$ cat config.mk
export PLATFORM = asap7
export DESIGN_NAME = fifo_umbral
export DESIGN_NICKNAME = d
export VERILOG_FILES = /design/src/rtl/fifo_umbral.sv
export SDC_FILE = /design/constraint.sdc
export NUM_CORES = 1
export LEC_CHECK = 0
export ABC_CLOCK_PERIOD_IN_PS = 505
export BUFFER_PORTS_ARGS = -buffer_cell BUFx2_ASAP7_75t_R
export CAP_MARGIN = 20
export CORE_MARGIN = 3
export CORE_UTILIZATION = 52
export CORNER = TC
export DETAILED_ROUTE_END_ITERATION = 10
export GPL_TIMING_DRIVEN = 1
export PLACE_DENSITY = 0.77
export RECOVER_POWER = 25
export SYNTH_ARGS = -nofsm -noshare
export SYNTH_HDL_FRONTEND = slang
export SYNTH_SLANG_ARGS = --single-unit
export TNS_END_PERCENT = 50
$ cat constraint.sdc
# times in ps, capacitances in fF
create_clock -name clk -period 505 [get_ports clk]
set_input_delay 101 -clock clk [delete_from_list [all_inputs] [get_ports clk]]
set_output_delay 101 -clock clk [all_outputs]
set_load 2 [all_outputs]
$ cat src/rtl/fifo_umbral.sv
`default_nettype none
//============================================================================
// Module   : fifo_umbral
// Purpose  : Synchronous FIFO for one virtual-channel queue with
//            programmable almost-full / almost-empty flags. Words are
//            stored and returned untouched; field layout is opaque here.
// Ports    : clk, reset          - rising-edge clock, sync active-high reset
//            wr_enable, data_in  - push request and write word
//            rd_enable           - pop request
//            full_threshold      - almost-full margin below MEM_SIZE
//            empty_threshold     - almost-empty level
//            data_out, valid_out - registered pop data, valid one cycle later
//            fifo_empty/full     - count == 0 / count == MEM_SIZE
//            almost_full/empty   - threshold flags (combinational from count)
//            error               - dropped-write indicator
// Options  : FIFO_ERROR_STICKY_EN - when defined, error latches until reset;
//            otherwise error is a one-cycle pulse after each dropped write.
// Revision : 1.0 - initial release
//============================================================================
module fifo_umbral #(
    parameter int MEM_SIZE  = 8,
    parameter int WORD_SIZE = 12,
    parameter int PTR       = 3
) (
    input  logic                 clk,
    input  logic                 reset,
    input  logic                 wr_enable,
    input  logic [WORD_SIZE-1:0] data_in,
    input  logic                 rd_enable,
    input  logic [PTR-1:0]       full_threshold,
    input  logic [PTR-1:0]       empty_threshold,
    output logic [WORD_SIZE-1:0] data_out,
    output logic                 valid_out,
    output logic                 fifo_empty,
    output logic                 fifo_full,
    output logic                 almost_full,
    output logic                 almost_empty,
    output logic                 error
);

    localparam logic [PTR:0] c_mem_size = (PTR+1)'(MEM_SIZE);

    logic [WORD_SIZE-1:0] mem [MEM_SIZE];

    logic [PTR-1:0]       wr_ptr_q,   wr_ptr_d;
    logic [PTR-1:0]       rd_ptr_q,   rd_ptr_d;
    logic [PTR:0]         count_q,    count_d;
    logic [WORD_SIZE-1:0] data_out_q, data_out_d;
    logic                 valid_out_q, valid_out_d;
    logic                 error_q,    error_d;

    logic w_rd_accept;
    logic w_wr_accept;
    logic w_overflow;

    // A read only needs data present; a write at full is still legal when a
    // read frees a slot on the same edge. No bypass: at empty the read loses.
    assign w_rd_accept = rd_enable && (count_q != '0);
    assign w_wr_accept = wr_enable && ((count_q < c_mem_size) || w_rd_accept);
    assign w_overflow  = wr_enable && !w_wr_accept;

    always_comb begin
        wr_ptr_d    = wr_ptr_q;
        rd_ptr_d    = rd_ptr_q;
        count_d     = count_q;
        data_out_d  = data_out_q;
        valid_out_d = 1'b0;

        if (w_wr_accept) begin
            wr_ptr_d = wr_ptr_q + 1'b1;
        end
        if (w_rd_accept) begin
            rd_ptr_d    = rd_ptr_q + 1'b1;
            data_out_d  = mem[rd_ptr_q];
            valid_out_d = 1'b1;
        end

        case ({w_wr_accept, w_rd_accept})
            2'b10:   count_d = count_q + 1'b1;
            2'b01:   count_d = count_q - 1'b1;
            default: count_d = count_q;
        endcase

`ifdef FIFO_ERROR_STICKY_EN
        error_d = error_q || w_overflow;
`else
        error_d = w_overflow;
`endif
    end

    always_ff @(posedge clk) begin
        if (reset) begin
            wr_ptr_q    <= '0;
            rd_ptr_q    <= '0;
            count_q     <= '0;
            data_out_q  <= '0;
            valid_out_q <= 1'b0;
            error_q     <= 1'b0;
        end else begin
            wr_ptr_q    <= wr_ptr_d;
            rd_ptr_q    <= rd_ptr_d;
            count_q     <= count_d;
            data_out_q  <= data_out_d;
            valid_out_q <= valid_out_d;
            error_q     <= error_d;
        end
    end

    // Storage is not reset; reset still blocks a concurrent write.
    always_ff @(posedge clk) begin
        if (!reset && w_wr_accept) begin
            mem[wr_ptr_q] <= data_in;
        end
    end

    // Thresholds are zero-extended to count width; full_threshold is at most
    // MEM_SIZE-1 so the subtraction stays non-negative.
    assign fifo_empty   = (count_q == '0);
    assign fifo_full    = (count_q == c_mem_size);
    assign almost_full  = (count_q >= (c_mem_size - {1'b0, full_threshold}));
    assign almost_empty = (count_q <= {1'b0, empty_threshold});

    assign data_out  = data_out_q;
    assign valid_out = valid_out_q;
    assign error     = error_q;

endmodule
`default_nettype wire

==> qor.csv, run 1 <==
metric,value,unit
GRT Total Usage,0.0561,
worst clock skew,7.09,ps
unique cell type count in the Yosys netlist,29,
Area Growth Syn to Fin,9.43,%
Startpoint Class,flip-flop,
H-tree lvl count,4,
number of buffers between clock root and the deepest sink,2,
run status,finished clean,
Post-DP HPWL,1.02,mm
largest net degree at the start of global routing,100,
clock sink count,120,
type of the setup path with the least slack,reg -> out,
fraction of synthesized cell area taken by the top area cell type,0.429,
number of max-cap violations,0,
overflow left after global routing,0,
area fraction in compound gates after synthesis,0.230,
Pwr Total,977,µW
Place WS,120,ps
Slew @ Worst Pin,241,ps
delay contributed by the slowest stage of the critical path,76,ps
NetSw,258,µW
simple-gate share of the synthesized area,0.237,
share of cells above drive strength 1,0.372,
warnings from Yosys,1,
wire length per cell after detailed routing,2.06,µm
floorplan die area,343,µm²
Yosys reg bits,120,
Row Count,45,
kind of capture point of the worst setup path,output port,
via total after detailed routing,5412,
unrepaired setup endpoints after global routing,false,
vias in the first global route,4977,
"Top cell by count, worst path",MAJx2,
top achievable clock speed,2.57,GHz
CP Cell Sequence,OR2x2 > MAJx2 > MAJx2 > AND2x2 > BUFx2,
gate count after technology mapping,636,
iteration-0 DRC count of the detailed router,144,
final cycle utilization of the critical path,0.772,
net switching share of the total power,0.265,
"Core Util, Final",0.588,
areal power density over the cells,11000,nW/µm²
Synthesized Nets,659,
TritonCTS clock tree,done,
ports placed on the boundary,40,
per-instance average area after synthesis,0.128,µm²
worst skew pair latency,85,ps
"antenna viol nets, final",0,
number of antenna cells inserted,0,
min cycle time layout,390,ps
first-pass GRT wire length,2.51,mm
number of max-slew violations in the final report,0,
Num CTS Buffers,17,
sum of routed wire length over all layers,1.56,mm
DRC violations left,0,
Slew headroom,0.246,
clock transition time at the flip-flop clock pins of the worst setup and hold paths,14,ps
sequential-to-total area share from yosys stat,0.429,
number of failing setup endpoints in the final timing report,0,
nets@finish,677,
width of the die,18.5,µm
internal power component,718,µW
number of buffers added on ports,39,
number of resized instances in the post-cts repair step,0,
Final Hold Vio Count,0,
Initial DRT Pass Iterations,4,
worst path required time,404,ps
xor-xnor portion of the synthesized cell area,0.00787,
Crit Path Max Fanout,8,
"share of synthesized cell area in full adder, half adder and majority cells",0.00573,
CP Data Arrival Time,289,ps
starting density of the core,0.538,
CTS hold repair buffers,0,
kind of path behind the tightest hold check,in -> reg,
largest area contributor in the netlist,DFFHQNx1,
peak supply drop,0.00283,V
sequential share of power,0.426,
synthesized area,81.5,µm²
largest family of logic cells by synthesized area,simple AND/OR/NAND/NOR gates,
largest cells by area after synthesis,"DFFHQNx1 (43%), NAND2x1 (16%), OA21x2 (13%), OA211x2 (7.0%), INVx1 (4.0%)",
clock root buffer,BUFx4,
relative contribution of the clock network to total power,0.337,
die span in y,18.5,µm
routability cong.,0.524,
post-layout worst setup margin,115,ps
leakage power figure,81.1,nW
combinational share of power,0.237,
setup repair bufs after CTS,0,
vias per inst,7.15,
highest-delay cell along the critical path,DFFHQNx1,
Core Area,152,µm²
sum of negative setup slack,0,ps
-- state kept, by name (all words and copies together) (netlist names) --
signal     count
count_q        4
data_out      12
error          1
mem           96
rd_ptr_q       3
valid_out      1
wr_ptr_q       3
-- layout make-up --
| cell class | instances | area [µm²] |
|---|---|---|
| clock buffers | 29 | 5.35 |
| well taps | 90 | 2.62 |
| clock inverters | 3 | 0.219 |
| inverters | 75 | 3.28 |
| multi-input cells | 393 | 39.1 |
| fillers | 747 | 62.4 |
| flip-flops and latches | 120 | 35.0 |
| repair buffers | 47 | 3.60 |
-- synthesized netlist by cell type --
cell type / instances
AND2x2: 6
AND3x1: 2
AND4x1: 3
AO21x1: 2
AO22x1: 3
AO32x1: 12
AOI211x1: 1
AOI221x1: 1
BUFx2: 26
BUFx3: 17
BUFx4f: 1
BUFx6f: 4
DFFHQNx1: 120
FAx1: 1
INVx1: 75
MAJx2: 2
NAND2x1: 145
NOR2x1: 13
NOR2x2: 1
NOR3x1: 3
OA211x2: 49
OA21x2: 101
OAI21x1: 3
OR2x2: 6
OR3x1: 24
OR4x1: 4
OR5x1: 7
XNOR2x2: 3
XOR2x2: 1
-- through the flow --
stage / hold slack (ps) / cell area (µm²) / cells
final: 48.9 / 89.2 / 757
after global routing: 44.3 / 89.2 / 757
after CTS: 45.7 / 89.2 / 757
after detailed placement: 65.2 / 83.7 / 725
after global placement: 65.3 / 83.7 / 725
after floorplan: 64.2 / 81.5 / 636
-- placed cells by master (no fill, tap or decap), drive strengths merged, types with 4 or more instances in the layout --
master  count
NOR2       14
OR2         6
AND2        6
DFFHQN    120
NAND2     145
OA211      49
INV        78
OR5         7
OR3        24
AO32       12
OA21      101
OR4         4
BUF        76
-- routing by layer --
metal | vias up | global-route usage | wire length (µm)
M1 | 2147 | - | -
M2 | 2962 | 0.132 | 666
M7 | - | 0 | 0
M3 | 276 | 0.0996 | 703
M6 | 0 | 0 | 0
M5 | 0 | 0.0193 | 51
M4 | 27 | 0.0232 | 141
-- power by group through the flow --
stage / registers [mW] / clock network [mW] / logic, mW
global placement: 0.424 / 0 / 0.229
floorplan: 0.419 / 0 / 0.213
detailed placement: 0.424 / 0 / 0.231
finish: 0.416 / 0.329 / 0.231
global route: 0.419 / 0.341 / 0.244
CTS: 0.416 / 0.331 / 0.232
-- kinds of logic (layout without fill, tap and decap cells) --
kind of cell	Yosys count	after routing
adder cells (fa/ha/maj)	3	3
flip-flops	120	120
buffers and inverters	123	154
AO/OA/AOI/OAI	172	172
AND/OR/NAND/NOR	214	214
XOR/XNOR	4	4
-- critical path: cells and delay by family, from the launching register on --
kind / cells / cell delay, ps
AND/OR/NAND/NOR: 2 / 53
buffers and inverters: 1 / 22
adder cells (fa/ha/maj): 2 / 55
flip-flops: 1 / 75
-- worst paths after layout --
path,cells past startpoint,from,slack (ps),end
hold / removal,3,rd_enable,49,error
setup / recovery,5,count_q[0],115,almost_empty
setup reg to reg,4,count_q[3],168,mem[1][4]
hold reg to reg,2,mem[1][6],66,mem[1][6]
Note: power is estimated with default switching activity, not from simulation.
==> run 2: changes to the inputs <==
ABC_CLOCK_PERIOD_IN_PS = 340   (was 505)
PLACE_DENSITY = 0.8   (was 0.77)
clock period = 340 ps   (was 505 ps; I/O delays follow)
==> qor.csv, run 2 (same netlist as run 1, synthesis figures left out) <==
metric,value,unit,change
CP Data Arrival Time,271,ps,was 289 ps
Top reg by flops,mem,,unchanged
DP Area,85.1,µm²,was 83.7 µm²
via total after detailed routing,5467,,was 5412
Slew headroom,0.492,,was 0.246
nets@finish,694,,was 677
width of the die,18.5,µm,unchanged
Hold Path Sink,error,,unchanged
routability cong.,0.553,,was 0.524
number of antenna cells inserted,0,,unchanged
Final Hold Vio Count,0,,unchanged
largest delay contributor family on the critical path,flip-flops,,unchanged
highest-delay cell along the critical path,DFFHQNx2,,was DFFHQNx1
"commonest cells after routing, fill and taps aside","NAND2x1 (145), DFFHQNx1 (118), OA21x2 (101)",,"was NAND2x1 (145), DFFHQNx1 (119), OA21x2 (101)"
die span in y,18.5,µm,unchanged
M3 usage in global routing,0.107,,was 0.0996
share of cells above drive strength 1,0.390,,was 0.372
number of buffers between clock root and the deepest sink,2,,unchanged
clock root buffer,BUFx4,,unchanged
type of the setup path with the least slack,reg -> out,,unchanged
Startpoint Class,flip-flop,,unchanged
H-tree lvl count,4,,unchanged
hold path cells,3,,unchanged
number of max-cap violations,0,,unchanged
GRT Total Usage,0.0570,,was 0.0561
Core Area,152,µm²,unchanged
number of max-slew violations in the final report,0,,unchanged
iteration-0 DRC count of the detailed router,140,,was 144
clock transition time at the flip-flop clock pins of the worst setup and hold paths,14,ps,about the same
fraction of M2 tracks used by global routing,0.134,,was 0.132
finished layout cell area,90.7,µm²,was 89.2 µm²
floorplan die area,343,µm²,unchanged
Slew @ Worst Pin,163,ps,was 241 ps
Row Count,45,,unchanged
final cycle utilization of the critical path,0.998,,
number of buffers and inverters on the critical path,1,,unchanged
sum of routed wire length over all layers,1.58,mm,was 1.56 mm
vias per inst,7.06,,was 7.15
"antenna viol nets, final",0,,unchanged
min cycle time layout,339,ps,
unrepaired setup endpoints after global routing,true,,was false
Pwr Total,1.45,mW,was 977 µW
largest net degree at the start of global routing,29,,was 100
areal power density over the cells,16000,nW/µm²,was 11000 nW/µm²
Post-DP HPWL,1.05,mm,was 1.02 mm
Crit Path Max Fanout,4,,was 8
"Top cell by count, worst path",MAJx2,,unchanged
top achievable clock speed,2.95,GHz,
worst reg-to-reg setup slack,25,ps,was 168 ps
delay contributed by the slowest stage of the critical path,66,ps,was 76 ps
starting density of the core,0.538,,unchanged
r2r startpoint,count_q[1],,was count_q[3]
Most Crowded Layer GR,M2,,unchanged
Area Growth Syn to Fin,11.3,%,was 9.43%
Initial DRT Pass Iterations,3,,was 4
CP Cell Sequence,OR2x2 > MAJx2 > MAJx2 > AND2x4 > BUFx6f,,was OR2x2 > MAJx2 > MAJx2 > AND2x2 > BUFx2
Num CTS Buffers,17,,unchanged
worst clock skew,5.58,ps,was 7.09 ps
"flip-flop count of the largest register, all copies and words added",96,,unchanged
reg2reg path depth,5,,was 4
DRC violations left,0,,unchanged
number of failing setup endpoints in the final timing report,0,,unchanged
ports placed on the boundary,40,,unchanged
vias in the first global route,5074,,was 4977
first-pass GRT wire length,2.55,mm,was 2.51 mm
worst skew pair latency,83,ps,was 85 ps
hold_sp,rd_enable,,unchanged
overflow left after global routing,0,,unchanged
CTS hold repair buffers,0,,unchanged
clock sink count,120,,unchanged
M4 track demand over resource in global routing,0.0191,,was 0.0232
kind of path behind the tightest hold check,in -> reg,,unchanged
Reg-to-Reg End,data_out[8],,was mem[1][4]
wire length per cell after detailed routing,2.04,µm,was 2.06 µm
TritonCTS clock tree,done,,unchanged
kind of capture point of the worst setup path,output port,,unchanged
final worst hold slack,14.4,ps,was 48.9 ps
leakage power figure,84.3,nW,was 81.1 nW
peak supply drop,0.00440,V,was 0.00283 V
number of buffers added on ports,39,,unchanged
"leading cell type in the layout, fill and taps excluded",NAND2x1,,unchanged
"Core Util, Final",0.599,,was 0.588
worst path required time,272,ps,was 404 ps
run status,finished clean,,unchanged
## run 2: worst register-to-register path: cells and delay by family (launching register included)
kind / cells / stage delay (ps)
AO/OA/AOI/OAI: 1 / 50
buffers and inverters: 1 / 27
AND/OR/NAND/NOR: 3 / 168
flip-flops: 1 / 64
## run 2: worst max path at each step
stage / start / end / slack, ps / depth (start not counted)
after floorplan: count_q[3] / count_q[1] / 44 / 6
after global placement: wr_enable / mem[3][6] / 59 / 6
after detailed placement: count_q[0] / count_q[1] / 53 / 5
after CTS: count_q[0] / almost_empty / -2 / 5
after global routing: count_q[0] / almost_empty / -8 / 5
final: count_q[0] / almost_empty / 0.6 / 5
## run 2: metal layers
layer / up-vias / wire length [µm]
M7: - / 0
M6: 0 / 0
M5: 0 / 41
M4: 35 / 142
M3: 258 / 745
M2: 2993 / 646
M1: 2181 / -
## run 2: layout make-up
| class | count | area (µm²) |
|---|---|---|
| Tap cell | 90 | 2.62 |
| Fill cell | 742 | 60.8 |
| Inverter | 75 | 3.30 |
| Clock buffer | 29 | 5.21 |
| Multi-Input combinational cell | 393 | 39.1 |
| Timing Repair Buffer | 64 | 5.21 |
| Sequential cell | 120 | 35.0 |
| Clock inverter | 3 | 0.219 |
## run 2: per-stage QoR
step / TNS, ps / std cells / setup slack, ps
5_1_grt: -13.0 / 774 / -7.51
3_3_place_gp: 0 / 740 / 59.2
4_1_cts: -1.85 / 774 / -1.85
3_5_place_dp: 0 / 740 / 52.8
6_report: 0 / 774 / 0.649
2_1_floorplan: 0 / 636 / 43.6
## run 2: timing repair
item / in CTS / in global routing
setup endpoints to repair: 2 / 2
resized for setup: 4 / 1
setup buffers: 2 / 0
pin swaps: 1 / 1
## run 2: power by group
part | internal, mW | switching (mW)
logic | 0.202 | 0.149
registers | 0.556 | 0.0689
clock network | 0.309 | 0.168
total | 1.07 | 0.386
==> run 3: changes to the inputs <==
--- a/config.mk
+++ b/config.mk
@@ -16,4 +16,5 @@
 export PLACE_DENSITY = 0.8
 export RECOVER_POWER = 25
+export REMOVE_ABC_BUFFERS = 1
 export SYNTH_ARGS = -nofsm -noshare
 export SYNTH_HDL_FRONTEND = slang
==> constraint.sdc (replaced) <==
# times in ps, capacitances in fF
create_clock -name clk -period 340 [get_ports clk]
set_input_delay 68 -clock clk [delete_from_list [all_inputs] [get_ports clk]]
set_output_delay 68 -clock clk [all_outputs]
set_load 10 [all_outputs]
==> qor.csv, run 3 (same netlist as run 1, synthesis figures left out) <==
metric,value,unit,change
Slew headroom,0.488,,was 0.492
CTS hold repair buffers,0,,unchanged
share of cells above drive strength 1,0.387,,was 0.390
unrepaired setup endpoints after global routing,true,,unchanged
post-layout worst setup margin,-2.22,ps,was 0.649 ps
number of failing setup endpoints in the final timing report,1,,was 0
clock sink count,120,,unchanged
ports placed on the boundary,40,,unchanged
"flip-flop count of the largest register, all copies and words added",96,,unchanged
number of buffers added on ports,39,,unchanged
GRT Total Usage,0.0554,,was 0.0570
number of max-slew violations in the final report,0,,unchanged
kind of path behind the tightest hold check,in -> reg,,unchanged
final cycle utilization of the critical path,1.01,,was 0.998
Initial DRT Pass Iterations,4,,was 3
wire length per cell after detailed routing,2.03,µm,was 2.04 µm
leakage power figure,83.8,nW,was 84.3 nW
top achievable clock speed,2.92,GHz,was 2.95 GHz
DRC violations left,0,,unchanged
Area Growth Syn to Fin,11.0,%,was 11.3%
"Core Util, Final",0.597,,was 0.599
clock transition time at the flip-flop clock pins of the worst setup and hold paths,14,ps,about the same
via total after detailed routing,5358,,was 5467
min cycle time layout,342,ps,was 339 ps
floorplan die area,343,µm²,unchanged
vias per inst,6.96,,was 7.06
vias in the first global route,5061,,was 5074
Top reg by flops,mem,,unchanged
"antenna viol nets, final",0,,unchanged
Post-DP HPWL,980,µm,was 1.05 mm
H-tree lvl count,4,,unchanged
number of antenna cells inserted,0,,unchanged
overflow left after global routing,0,,unchanged
Core Area,152,µm²,unchanged
worst reg-to-reg setup slack,41,ps,was 25 ps
type of the setup path with the least slack,reg -> out,,unchanged
first-pass GRT wire length,2.46,mm,was 2.55 mm
worst skew pair latency,82,ps,was 83 ps
CP Data Arrival Time,274,ps,was 271 ps
starting density of the core,0.538,,unchanged
TritonCTS clock tree,done,,unchanged
violated checks,setup timing,,
worst path required time,272,ps,about the same
worst clock skew,4.70,ps,was 5.58 ps
Slew @ Worst Pin,164,ps,was 163 ps
clock root buffer,BUFx4,,unchanged
Num CTS Buffers,17,,unchanged
largest net degree at the start of global routing,33,,was 29
areal power density over the cells,16400,nW/µm²,was 16000 nW/µm²
Place WS,49.4,ps,was 52.8 ps
die span in y,18.5,µm,unchanged
kind of capture point of the worst setup path,output port,,unchanged
number of max-cap violations,0,,unchanged
iteration-0 DRC count of the detailed router,141,,was 140
"leading cell type in the layout, fill and taps excluded",NAND2x1,,unchanged
Startpoint Class,flip-flop,,unchanged
"commonest cells after routing, fill and taps aside","NAND2x1 (145), DFFHQNx1 (118), OA21x2 (101)",,unchanged
final worst hold slack,13.6,ps,was 14.4 ps
number of buffers between clock root and the deepest sink,2,,unchanged
Row Count,45,,unchanged
Final Hold Vio Count,0,,unchanged
sum of routed wire length over all layers,1.56,mm,was 1.58 mm
nets@finish,690,,was 694
Crit Path Max Fanout,4,,unchanged
peak supply drop,0.00438,V,was 0.00440 V
routability cong.,0.531,,was 0.553
run status,"complete, but fails checks",,was finished clean
width of the die,18.5,µm,unchanged
==> run 3: cell types whose count changed in the layout (fill, tap and decap cells not counted), moves of 2 or more <==
cell,previous run,this run
BUFx10,22,19
BUFx6f,4,2
BUFx2,45,41
BUFx3,17,20
==> run 3: final cells by class <==
class / instances / area [µm²]
Inverter: 75 / 3.28
Clock inverter: 4 / 0.292
Fill cell: 767 / 61.1
Clock buffer: 28 / 5.06
Tap cell: 90 / 2.62
Timing Repair Buffer: 60 / 5.00
Multi-Input combinational cell: 393 / 39.2
Sequential cell: 120 / 35.0
==> run 3: power breakdown <==
group | switching [mW] | total, mW | internal (mW)
clock | 0.168 | 0.471 | 0.303
sequential | 0.0683 | 0.624 | 0.556
combinational | 0.187 | 0.392 | 0.205
==> run 3: repair_timing <==
item / 4_1_cts / 5_1_grt
setup buffers: 2 / 0
cloned: 0 / 0
setup endpoints to repair: 2 / 3
resized for setup: 5 / 3
pin swaps: 0 / 1
==> run 3: worst max-delay path, stage by stage (launching register included) <==
cell and delay, ps:
DFFHQNx2 66, OR2x2 29, MAJx2 28, MAJx2 28, AND2x4 20, BUFx12f 20
==> run 3: final timing paths <==
path	depth (start not counted)	from	to
setup / recovery	5	count_q[0]	almost_empty
hold / removal	2	reset	wr_ptr_q[1]
setup reg to reg	5	count_q[0]	data_out[8]
hold reg to reg	2	mem[1][7]	mem[1][7]
==> run 3: stage by stage <==
stage | setup TNS (ps) | std cells | cell area [µm²] | total power [mW]
floorplan | -2298 | 588 | 77.4 | 0.956
global placement | 0 | 736 | 84.7 | 1.01
detailed placement | 0 | 736 | 84.7 | 1.02
CTS | -4.75 | 770 | 90.3 | 1.49
global route | -25.7 | 770 | 90.5 | 1.53
finish | -2.22 | 770 | 90.5 | 1.49
==> run 3: per-layer routing <==
metal	track usage	wire, µm
M7	0	0
M6	0	0
M5	0.0172	39
M4	0.0187	145
M3	0.105	724
M2	0.128	653
